===== config.mk =====
export PLATFORM = ihp-sg13g2
export DESIGN_NAME = fetch_unit
export DESIGN_NICKNAME = d
export VERILOG_FILES = /design/src/rtl/wisc_pkg.sv /design/src/rtl/fetch_fifo.sv /design/src/rtl/fetch_unit.sv
export SDC_FILE = /design/constraint.sdc
export NUM_CORES = 1
export LEC_CHECK = 0
export ABC_AREA = 1
export BUFFER_PORTS_ARGS = -buffer_cell sg13g2_buf_2
export CELL_PAD_IN_SITES_DETAIL_PLACEMENT = 0
export CELL_PAD_IN_SITES_GLOBAL_PLACEMENT = 1
export CORE_MARGIN = 24
export CORE_UTILIZATION = 35
export CTS_CLUSTER_SIZE = 4
export DETAILED_ROUTE_END_ITERATION = 10
export GPL_TIMING_DRIVEN = 0
export PLACE_DENSITY_LB_ADDON = 0.3
export REMOVE_ABC_BUFFERS = 1
export SETUP_SLACK_MARGIN = 0.15
export SLEW_MARGIN = 20
export SYNTH_ARGS = -nofsm -noshare
export SYNTH_HDL_FRONTEND = slang
export SYNTH_HIERARCHICAL = 1
export SYNTH_SLANG_ARGS = --single-unit

===== constraint.sdc =====
create_clock -name clk -period 3.3 [get_ports clk]
set_input_delay 0.495 -clock clk [delete_from_list [all_inputs] [get_ports clk]]
set_output_delay 0.495 -clock clk [all_outputs]
set_load 0.005 [all_outputs]

===== src/rtl/wisc_pkg.sv =====
// Shared definitions for the WISC front end: default widths, the halt opcode,
// the reset PC and small helpers used to size and update counters.
package wisc_pkg;

  localparam int DWIDTH_DEF = 16;
  localparam int AWIDTH_DEF = 16;
  localparam logic [3:0]  HLT_OP       = 4'hF;
  localparam logic [15:0] RESET_PC_DEF = 16'h0000;

  typedef logic [31:0] perf_cnt_t;

  // Smallest r such that 2**r >= value (at least 1 so widths never collapse).
  function automatic int clog2(input int value);
    int r;
    r = 1;
    while ((1 << r) < value) begin
      r = r + 1;
    end
    return r;
  endfunction

  // Increment that sticks at all-ones instead of wrapping.
  function automatic perf_cnt_t sat_inc(input perf_cnt_t value);
    return (value == '1) ? value : value + 32'd1;
  endfunction

endpackage


===== src/rtl/fetch_fifo.sv =====
// Synchronous DEPTH-entry FIFO with a flush input and an occupancy count.
// The head word is read straight from the storage registers, so an entry
// pushed on one edge is visible at the output from the next cycle on.
// Push while full is accepted only when a pop happens in the same cycle.
module fetch_fifo
  import wisc_pkg::*;
#(
  parameter int WIDTH = 32,
  parameter int DEPTH = 4
) (
  input  logic                      clk,
  input  logic                      rst,
  input  logic                      flush,
  input  logic                      push,
  input  logic [WIDTH-1:0]          push_data,
  input  logic                      pop,
  output logic [WIDTH-1:0]          head,
  output logic                      head_valid,
  output logic [clog2(DEPTH+1)-1:0] count
);

  localparam int CW = clog2(DEPTH + 1);
  localparam int PW = clog2(DEPTH);

  logic [WIDTH-1:0] mem_reg [DEPTH];
  logic [PW-1:0]    wr_ptr_reg, wr_ptr_next;
  logic [PW-1:0]    rd_ptr_reg, rd_ptr_next;
  logic [CW-1:0]    count_reg, count_next;
  logic             do_push, do_pop;

  function automatic logic [PW-1:0] ptr_inc(input logic [PW-1:0] p);
    return (p == PW'(DEPTH - 1)) ? '0 : p + 1'b1;
  endfunction

  assign do_pop  = pop && (count_reg != '0);
  assign do_push = push && !flush && ((count_reg != CW'(DEPTH)) || do_pop);

  // Next pointer/count values; a flush empties the queue outright.
  always_comb begin
    wr_ptr_next = wr_ptr_reg;
    rd_ptr_next = rd_ptr_reg;
    count_next  = count_reg;
    if (flush) begin
      wr_ptr_next = '0;
      rd_ptr_next = '0;
      count_next  = '0;
    end else begin
      if (do_push) wr_ptr_next = ptr_inc(wr_ptr_reg);
      if (do_pop)  rd_ptr_next = ptr_inc(rd_ptr_reg);
      count_next = count_reg + CW'(do_push) - CW'(do_pop);
    end
  end

  // Pointer and occupancy registers.
  always_ff @(posedge clk or negedge rst) begin
    if (!rst) begin
      wr_ptr_reg <= '0;
      rd_ptr_reg <= '0;
      count_reg  <= '0;
    end else begin
      wr_ptr_reg <= wr_ptr_next;
      rd_ptr_reg <= rd_ptr_next;
      count_reg  <= count_next;
    end
  end

  // Storage: each entry captures the push word when the write pointer selects it.
  for (genvar gi = 0; gi < DEPTH; gi++) begin : g_entry
    always_ff @(posedge clk) begin
      if (do_push && (wr_ptr_reg == PW'(gi))) begin
        mem_reg[gi] <= push_data;
      end
    end
  end

  assign head       = mem_reg[rd_ptr_reg];
  assign head_valid = (count_reg != '0);
  assign count      = count_reg;

endmodule


===== src/rtl/fetch_unit.sv =====
// WISC instruction-fetch front end. Owns the PC, issues requests to
// instruction memory, keeps one tag (request PC) per outstanding request,
// buffers responses in a prefetch FIFO and hands {instr, pc} to decode.
// Redirects flush the FIFO and mark all still-outstanding responses for
// discard; fetching the halt opcode freezes the unit until reset.
// Optional build macro: FETCH_PERF_EN adds saturating request/redirect
// counters on perf_fetch_cnt/perf_flush_cnt (tied to zero otherwise).
module fetch_unit
  import wisc_pkg::*;
#(
  parameter int                DWIDTH   = DWIDTH_DEF,
  parameter int                AWIDTH   = AWIDTH_DEF,
  parameter int                DEPTH    = 4,
  parameter logic [AWIDTH-1:0] RESET_PC = AWIDTH'(RESET_PC_DEF),
  parameter int                PC_INC   = 2
) (
  input  logic              clk,
  input  logic              rst,
  output logic              imem_req_valid,
  input  logic              imem_req_ready,
  output logic [AWIDTH-1:0] imem_addr,
  input  logic              imem_rsp_valid,
  input  logic [DWIDTH-1:0] imem_rsp_data,
  output logic              instr_valid,
  input  logic              instr_ready,
  output logic [DWIDTH-1:0] instr,
  output logic [AWIDTH-1:0] instr_pc,
  input  logic              redirect,
  input  logic [AWIDTH-1:0] redirect_pc,
  output logic              hlt,
  output logic [AWIDTH-1:0] pc,
  output logic [31:0]       perf_fetch_cnt,
  output logic [31:0]       perf_flush_cnt
);

  localparam int CW = clog2(DEPTH + 1);
  localparam int EW = DWIDTH + AWIDTH;

  logic [AWIDTH-1:0] pc_reg, pc_next;
  logic [CW-1:0]     drop_reg, drop_next;
  logic              hlt_reg, hlt_next;

  logic [CW-1:0]     occupancy;
  logic [CW-1:0]     outstanding;
  logic [CW:0]       in_use;
  logic              credit_ok;
  logic [EW-1:0]     fifo_head;
  logic              fifo_valid;
  logic [AWIDTH-1:0] tag_head;
  logic              tag_valid;

  logic req_fire;
  logic rsp_ok;
  logic rsp_keep;
  logic deliver;
  logic redirect_take;
  logic halt_take;
  logic flush;

  // Slots already committed: buffered entries plus responses still owed.
  assign in_use    = {1'b0, occupancy} + {1'b0, outstanding};
  assign credit_ok = in_use < (CW + 1)'(DEPTH);

  // Request is held low while reset is asserted and during a redirect cycle.
  assign imem_req_valid = rst && !hlt_reg && !redirect && credit_ok;
  assign imem_addr      = pc_reg;
  assign req_fire       = imem_req_valid && imem_req_ready;

  // A response with no matching tag cannot belong to us and is ignored.
  assign rsp_ok   = imem_rsp_valid && tag_valid;

  assign instr       = fifo_head[AWIDTH +: DWIDTH];
  assign instr_pc    = fifo_head[AWIDTH-1:0];
  assign instr_valid = fifo_valid;
  assign deliver     = fifo_valid && instr_ready;

  assign redirect_take = redirect && !hlt_reg;
  assign halt_take     = deliver && (instr[DWIDTH-1 -: 4] == HLT_OP) && !hlt_reg;
  assign flush         = redirect_take || halt_take;

  // Keep a response only if nothing older than the last redirect is owed,
  // the unit is running and no flush is happening this cycle.
  assign rsp_keep = rsp_ok && (drop_reg == '0) && !hlt_reg && !flush;

  fetch_fifo #(
    .WIDTH (EW),
    .DEPTH (DEPTH)
  ) u_data_fifo (
    .clk        (clk),
    .rst        (rst),
    .flush      (flush),
    .push       (rsp_keep),
    .push_data  ({imem_rsp_data, tag_head}),
    .pop        (deliver),
    .head       (fifo_head),
    .head_valid (fifo_valid),
    .count      (occupancy)
  );

  // Tag queue: one PC per accepted request, consumed by every response
  // (kept or dropped), so its count is the outstanding-request count.
  fetch_fifo #(
    .WIDTH (AWIDTH),
    .DEPTH (DEPTH)
  ) u_tag_fifo (
    .clk        (clk),
    .rst        (rst),
    .flush      (1'b0),
    .push       (req_fire),
    .push_data  (pc_reg),
    .pop        (rsp_ok),
    .head       (tag_head),
    .head_valid (tag_valid),
    .count      (outstanding)
  );

  // Next PC, discard count and halt flag.
  always_comb begin
    pc_next   = pc_reg;
    drop_next = drop_reg;
    hlt_next  = hlt_reg | halt_take;
    if (redirect_take) begin
      pc_next = redirect_pc;
    end else if (req_fire) begin
      pc_next = pc_reg + AWIDTH'(PC_INC);
    end
    if (redirect_take) begin
      // Everything still owed after this cycle belongs to the old stream.
      drop_next = outstanding - CW'(rsp_ok);
    end else if (rsp_ok && (drop_reg != '0)) begin
      drop_next = drop_reg - 1'b1;
    end
  end

  // Control state registers.
  always_ff @(posedge clk or negedge rst) begin
    if (!rst) begin
      pc_reg   <= RESET_PC;
      drop_reg <= '0;
      hlt_reg  <= 1'b0;
    end else begin
      pc_reg   <= pc_next;
      drop_reg <= drop_next;
      hlt_reg  <= hlt_next;
    end
  end

  assign pc  = pc_reg;
  assign hlt = hlt_reg;

`ifdef FETCH_PERF_EN
  perf_cnt_t fetch_cnt_reg;
  perf_cnt_t flush_cnt_reg;

  // Saturating counts of accepted requests and accepted redirects.
  always_ff @(posedge clk or negedge rst) begin
    if (!rst) begin
      fetch_cnt_reg <= '0;
      flush_cnt_reg <= '0;
    end else begin
      if (req_fire)      fetch_cnt_reg <= sat_inc(fetch_cnt_reg);
      if (redirect_take) flush_cnt_reg <= sat_inc(flush_cnt_reg);
    end
  end

  assign perf_fetch_cnt = fetch_cnt_reg;
  assign perf_flush_cnt = flush_cnt_reg;
`else
  assign perf_fetch_cnt = '0;
  assign perf_flush_cnt = '0;
`endif

endmodule


==> results_dict.tcl, run 1 <==
set metrics [dict create \
    tightest_slew_ns 0.333 \
    grt_pass1_vias 9846 \
    yosysMostFrequentCell "nand2_1" \
    die_w_um 290 \
    wl_per_cell_um 27.0 \
    coreArea_sq_mm 0.0577 \
    taps 0 \
    rsz0062_at_grt "no" \
    ctsHtreeMaxLevel 4 \
    power_density_mw_per_mm2 364 \
    nets 1740 \
    ys.warnings.count 5 \
    die_area_sq_mm 0.0844 \
    clk_pin_slew_ns 0.02 \
    hold_class "register to register" \
    drive_above_1_share 0.142 \
    largest_reg_flops 128 \
    root_buffer "buf_8" \
    cts_sinks 226 \
    synth.area.top_cells "dfrbpq_1, nand2_1, o21ai_1" \
    clock_tree.buffer_depth 3 \
    relSlewSlack 0.867 \
    dr.pass1.iters 4 \
    grt_usage 0.0713 \
    power_mw 9.53 \
    drt_wl_total_mm 46.1 \
    fill_cells 3460 \
    post-route-util 0.453 \
    yosysUniqueCellTypes 34 \
    multi_input_area_sq_mm 0.00700 \
    gp_congestion 0.524 \
    final_antenna_net_count 0 \
    drtIter0Drc 389 \
    insertion_delay_ns 0.39 \
    endpoint_kind "register" \
    dp_hpwl_mm 34.9 \
    arrival_ns 3.17 \
    synth_top_area_share 0.538 \
    grt_pass1_wl_mm 69.4 \
    io_buffers 104 \
    hold_slack_ns 0.285 \
    route.vias.total 9318 \
    postLayoutSetupSlackWorst_ns 0.392 \
    post-route-period-util 0.881 \
    crit_fanout 8 \
    area_growth_pct 27.0 \
    syn_area_per_cell_sq_um 15.9 \
    min_period_ns 2.91 \
    post-route-drc-count 0 \
    slew_violations 0 \
    ys_seq_elements 226 \
    cts_hold_buf 0 \
    grt_antenna_before_repair 0 \
    ff_latch_area_sq_mm 0.0111 \
    outcome "finished with violations" \
    max-cap-violations 0 \
    row_count 63 \
    drv_fanout 1 \
    synth_commonest_cells "nand2_1, dfrbpq_1, o21ai_1" \
    vias_per_cell 5.46 \
    cts-buffers-inserted 74 \
    setup_viol 0 \
    cp-start-kind "register" \
    hold_viol 0 \
    synth_area_leader_cell "dfrbpq_1" \
    p_leak_nw 2140 \
    postSynthCellCount 1292 \
    dpl_worst_slack_ns -0.197 \
    required_ns 3.56 \
    finClkSkew_ns 0.0142 \
    synthFlopType "dfrbpq_1" \
    clock.fmax_mhz 344 \
    chipHeight_um 290 \
    violations "fanout limit" \
    n_antenna_cell 0 \
    start_util 0.356 \
    worst-setup-path-type "register to register" \
    gr-total-overflow 0 \
    grt_max_degree 17 \
    ios 169 \
    synth-seq-area-share 0.538 \
    ir_worst_vdd_uv 7000 \
    tritoncts "done" \
    syn_area_sq_mm 0.0206 \
]
[final timing paths]
| check | startpoint | to | slack, ns | depth (start not counted) |
|---|---|---|---|---|
| worst max-delay path | u_data_fifo/rd_ptr_reg[0]$_DFFE_PN0P_ | u_data_fifo/mem_reg[1][4]$_DFFE_PP_ | 0.39 | 22 |
| worst min-delay path | u_data_fifo/mem_reg[1][7]$_DFFE_PP_ | u_data_fifo/mem_reg[1][7]$_DFFE_PP_ | 0.28 | 2 |
| worst max register to register | u_data_fifo/rd_ptr_reg[0]$_DFFE_PN0P_ | u_data_fifo/mem_reg[1][4]$_DFFE_PP_ | 0.39 | 22 |
| worst min register to register | u_data_fifo/mem_reg[1][7]$_DFFE_PP_ | u_data_fifo/mem_reg[1][7]$_DFFE_PP_ | 0.28 | 2 |
| max in group asynchronous | rst | u_data_fifo/count[1]$_DFF_PN0_ | 2.25 | 4 |
| min in group asynchronous | rst | imem_addr[15]$_DFFE_PN0P_ | 0.52 | 2 |
[placed cells by master, fill, tap and decap left out, types with 4 or more instances in the layout]
cell type | Yosys | routed
buf_2 | 15 | 119
tielo | 1 | 67
nand2_2 | 17 | 18
nor2_1 | 24 | 24
xnor2_1 | 5 | 5
nor3_1 | 11 | 11
inv_2 | 4 | 5
buf_1 | 109 | 115
a21oi_1 | 113 | 113
a22oi_1 | 54 | 54
a221oi_1 | 5 | 5
inv_1 | 88 | 88
a21oi_2 | 4 | 4
nand2_1 | 319 | 318
buf_4 | 12 | 4
tiehi | 2 | 192
dfrbpq_1 | 226 | 226
o21ai_1 | 210 | 210
nand3_1 | 20 | 20
nor2b_1 | 4 | 4
buf_16 | 12 | 80
and3_1 | 4 | 4
[what timing repair did]
| action | CTS | global route |
|---|---|---|
| cloned | 0 | 0 |
| gates resized for setup | 6 | 10 |
| pin swaps | 2 | 2 |
| setup buffers | 3 | 3 |
| endpoints found under the setup margin | 63 | 88 |
[per-stage QoR]
stage | setup TNS, ns | cell area [sq um] | instances
after floorplan | -95.23 | 20500 | 1388
after global placement | -458.79 | 21400 | 1492
after detailed placement | -1.66 | 22400 | 1620
after CTS | 0 | 26100 | 1705
after global routing | 0 | 26100 | 1708
final | 0 | 26100 | 1708
[per-layer routing]
metal   vias to the layer above  share of wire  global-route usage  wire (um)
Metal1                     4960              -                   -          -
Metal2                     4277           0.52               0.166      24200
Metal3                       81           0.46               0.123      21400
Metal4                        0          0.012            0.000608        541
Metal5                        -              0                   0          0
[cells by family (layout without fill, tap and decap cells)]
family,count (synthesis),in the layout,share of synthesized area
muxes,2,2,0.00176
DFF,226,226,0.538
and+or+nand+nor,414,414,0.157
other,3,259,0.00106
AOI/OAI and AO/OA,386,386,0.177
buffers and inverters,255,415,0.121
xor gates and xnor gates,6,6,0.00423
[where the power goes]
part | total (mW) | internal (mW) | switching, mW
clock network | 4.75 | 3.53 | 1.21
registers | 3.83 | 3.79 | 0.0457
logic | 0.949 | 0.328 | 0.621
total | 9.53 | 7.64 | 1.88
[final cells by class]
cell class,instances,share of cell area
multi-input cells,808,0.268
tie cells,259,0.0719
clock buffers,81,0.140
inverters,95,0.0215
flip-flops and latches,226,0.424
repair buffers,238,0.0754
clock inverters,1,0.000278
[critical path, cell delays in order, from the launching register on]
cell and delay (ns):
dfrbpq_1 0.22, buf_1 0.15, buf_2 0.15, inv_1 0.05
buf_1 0.14, buf_1 0.15, buf_2 0.15, nand2_1 0.07
a22oi_1 0.13, and3_1 0.16, nand4_1 0.10, buf_4 0.11
nand2_2 0.08, inv_8 0.04, nand2_2 0.04, a21oi_2 0.06
nand3_1 0.07, buf_4 0.11, buf_2 0.14, buf_1 0.22
buf_1 0.25, nand2_1 0.10, o21ai_1 0.05
Note: power is estimated with default switching activity, not from simulation.
==> run 2, diff against run 1 <==
Settings changed: CTS_BUF_LIST set to sg13g2_buf_16.
==> results_dict.tcl, run 2 (synthesized netlist as in run 1, its figures left out) <==
set metrics [dict create \
    outcome "finished with violations" \
    violations "fanout limit" \
    r2r-end "u_data_fifo/mem_reg[0][3]$_DFFE_PP_" \
    p_int_mw 7.66 \
    path_depth 21 \
    crit_start "u_data_fifo/rd_ptr_reg[0]$_DFFE_PN0P_" \
    clk_pin_slew_ns 0.02 \
    crit_buf_inv 11 \
    worst-setup-path-type "register to register" \
    cp-start-kind "register" \
    p_clk_frac 0.499 \
    row_count 63 \
    largest_reg_flops 128 \
    crit_fanout 8 \
    coreArea_sq_mm 0.0577 \
    grt_pass1_wl_mm 69.3 \
    taps 0 \
    final_cell_mix "nand2_1, dfrbpq_1, o21ai_1" \
    crit_end "u_data_fifo/mem_reg[0][3]$_DFFE_PP_" \
    ir_worst_vdd_uv 6990 \
    setup_tns_ns 0 \
    drtIter0Drc 355 \
    n_antenna_cell 0 \
    grt_usage 0.0711 \
    fill_cells 3458 \
    setup_viol 0 \
    power_density_mw_per_mm2 365 \
    gr-total-overflow 0 \
    p_leak_nw 2140 \
    relSlewSlack 0.868 \
    grt_antenna_before_repair 0 \
    dpl_worst_slack_ns -0.197 \
    drive_above_1_share 0.142 \
    route.vias.total 9317 \
    p_seq_frac 0.402 \
    metal2_usage 0.166 \
    die_w_um 290 \
    grt_pass1_vias 9840 \
    area_growth_pct 27.2 \
    dr.pass1.iters 4 \
    slowest_delay_ns 0.27 \
    final_antenna_net_count 0 \
    drv_fanout 1 \
    path_delay_family "buffers and inverters" \
    r2r_setup_slack_ns 0.44 \
    swShare 0.197 \
    insertion_delay_ns 0.30 \
    layout.cells.most_common "nand2_1" \
    hold_viol 0 \
    endpoint_kind "register" \
    chipHeight_um 290 \
    postLayoutSetupSlackWorst_ns 0.436 \
    ctsHtreeMaxLevel 4 \
    drt_wl_total_mm 46.1 \
    rsz0062_at_grt "no" \
    placedCellCount 1620 \
    required_ns 3.46 \
    die_area_sq_mm 0.0844 \
    cts_sinks 226 \
    gp_congestion 0.524 \
    max-cap-violations 0 \
    switchingPower_mw 1.88 \
    vias_per_cell 5.45 \
    arrival_ns 3.03 \
    start_util 0.356 \
    grt_max_degree 17 \
    top_usage_layer "Metal2" \
    crit_slowest_cell "buf_1" \
    clock_tree.buffer_depth 3 \
    rr_worst_depth 21 \
    finClkSkew_ns 0.00980 \
    crit_chain "buf_1 > buf_2 > inv_1 > buf_1 > buf_1 > buf_2 > nand2_1 > a22oi_1 > and3_1 > nand4_1 > buf_4 > nand2_2 > inv_8 > nand2_2 > a21oi_2 > nand3_1 > buf_1 > buf_1 > buf_1 > nand2_1 > o21ai_1" \
    tightest_slew_ns 0.330 \
    final_cells 1708 \
    root_buffer "buf_16" \
    hold_class "register to register" \
    wl_per_cell_um 27.0 \
    clock.fmax_mhz 349 \
    post-route-drc-count 0 \
    slew_violations 0 \
    power_mw 9.54 \
    nets 1740 \
    comb_power_share 0.099 \
    tritoncts "done" \
    min_period_ns 2.86 \
    grt_util_metal4 0 \
    ios 169 \
    metal3_usage 0.122 \
    cts-buffers-inserted 74 \
    post-route-period-util 0.868 \
    cpMostUsedCell "buf_1" \
    post-route-util 0.453 \
    io_buffers 104 \
    r2r-start "u_data_fifo/rd_ptr_reg[0]$_DFFE_PN0P_" \
    dp_hpwl_mm 34.9 \
]
-- run 2: tightest hold or removal path, stage by stage, from the launching register on --
cell and delay [ns]:
dfrbpq_1 0.17, nand2_1 0.04, o21ai_1 0.04
-- run 2: timing repair --
action | in CTS | in global routing
setup buffers | 3 | 3
pin swaps | 2 | 2
endpoints found under the setup margin | 65 | 92
endpoints found under the hold margin | 0 | 0
hold buffers | 0 | 0
resized for setup | 6 | 11
-- run 2: how the worst min path moves through the flow --
stage                                         startpoint                                    to  depth (start not counted)
global route        u_data_fifo/mem_reg[1][21]$_DFFE_PP_  u_data_fifo/mem_reg[1][21]$_DFFE_PP_                          2
detailed placement  u_data_fifo/mem_reg[2][26]$_DFFE_PP_  u_data_fifo/mem_reg[2][26]$_DFFE_PP_                          2
floorplan            u_data_fifo/mem_reg[0][0]$_DFFE_PP_   u_data_fifo/mem_reg[0][0]$_DFFE_PP_                          2
finish               u_data_fifo/mem_reg[1][7]$_DFFE_PP_   u_data_fifo/mem_reg[1][7]$_DFFE_PP_                          2
CTS                 u_data_fifo/mem_reg[0][20]$_DFFE_PP_  u_data_fifo/mem_reg[0][20]$_DFFE_PP_                          2
global placement    u_data_fifo/mem_reg[2][22]$_DFFE_PP_  u_data_fifo/mem_reg[2][22]$_DFFE_PP_                          2
-- run 2: cell type report --
class	instances	area [sq um]	area share
tie cells	259	1880	0.0718
multi-input cells	808	7000	0.267
clock inverters	1	7.26	0.000277
flip-flops and latches	226	11100	0.423
repair buffers	238	1970	0.0754
inverters	95	562	0.0215
clock buffers	81	3670	0.140
-- run 2: stage by stage --
step	hold slack, ns	area (sq um)
after floorplan	0.268	20500
after global placement	0.278	21400
after detailed placement	0.281	22400
after CTS	0.288	26100
after global routing	0.295	26200
final	0.285	26200
-- run 2: metal layers --
layer / wire length, um / vias up
Metal2: 23900 / 4257
Metal4: 765 / 0
Metal3: 21400 / 106
Metal1: - / 4954
Metal5: 0 / -
-- run 2: power groups by stage --
stage	clock network (mW)	logic [mW]	registers, mW
after floorplan	0	0.385	3.90
after global placement	0	0.752	3.97
after detailed placement	0	0.968	3.86
after CTS	4.80	0.974	3.83
after global routing	4.94	1.09	3.84
final	4.76	0.947	3.83
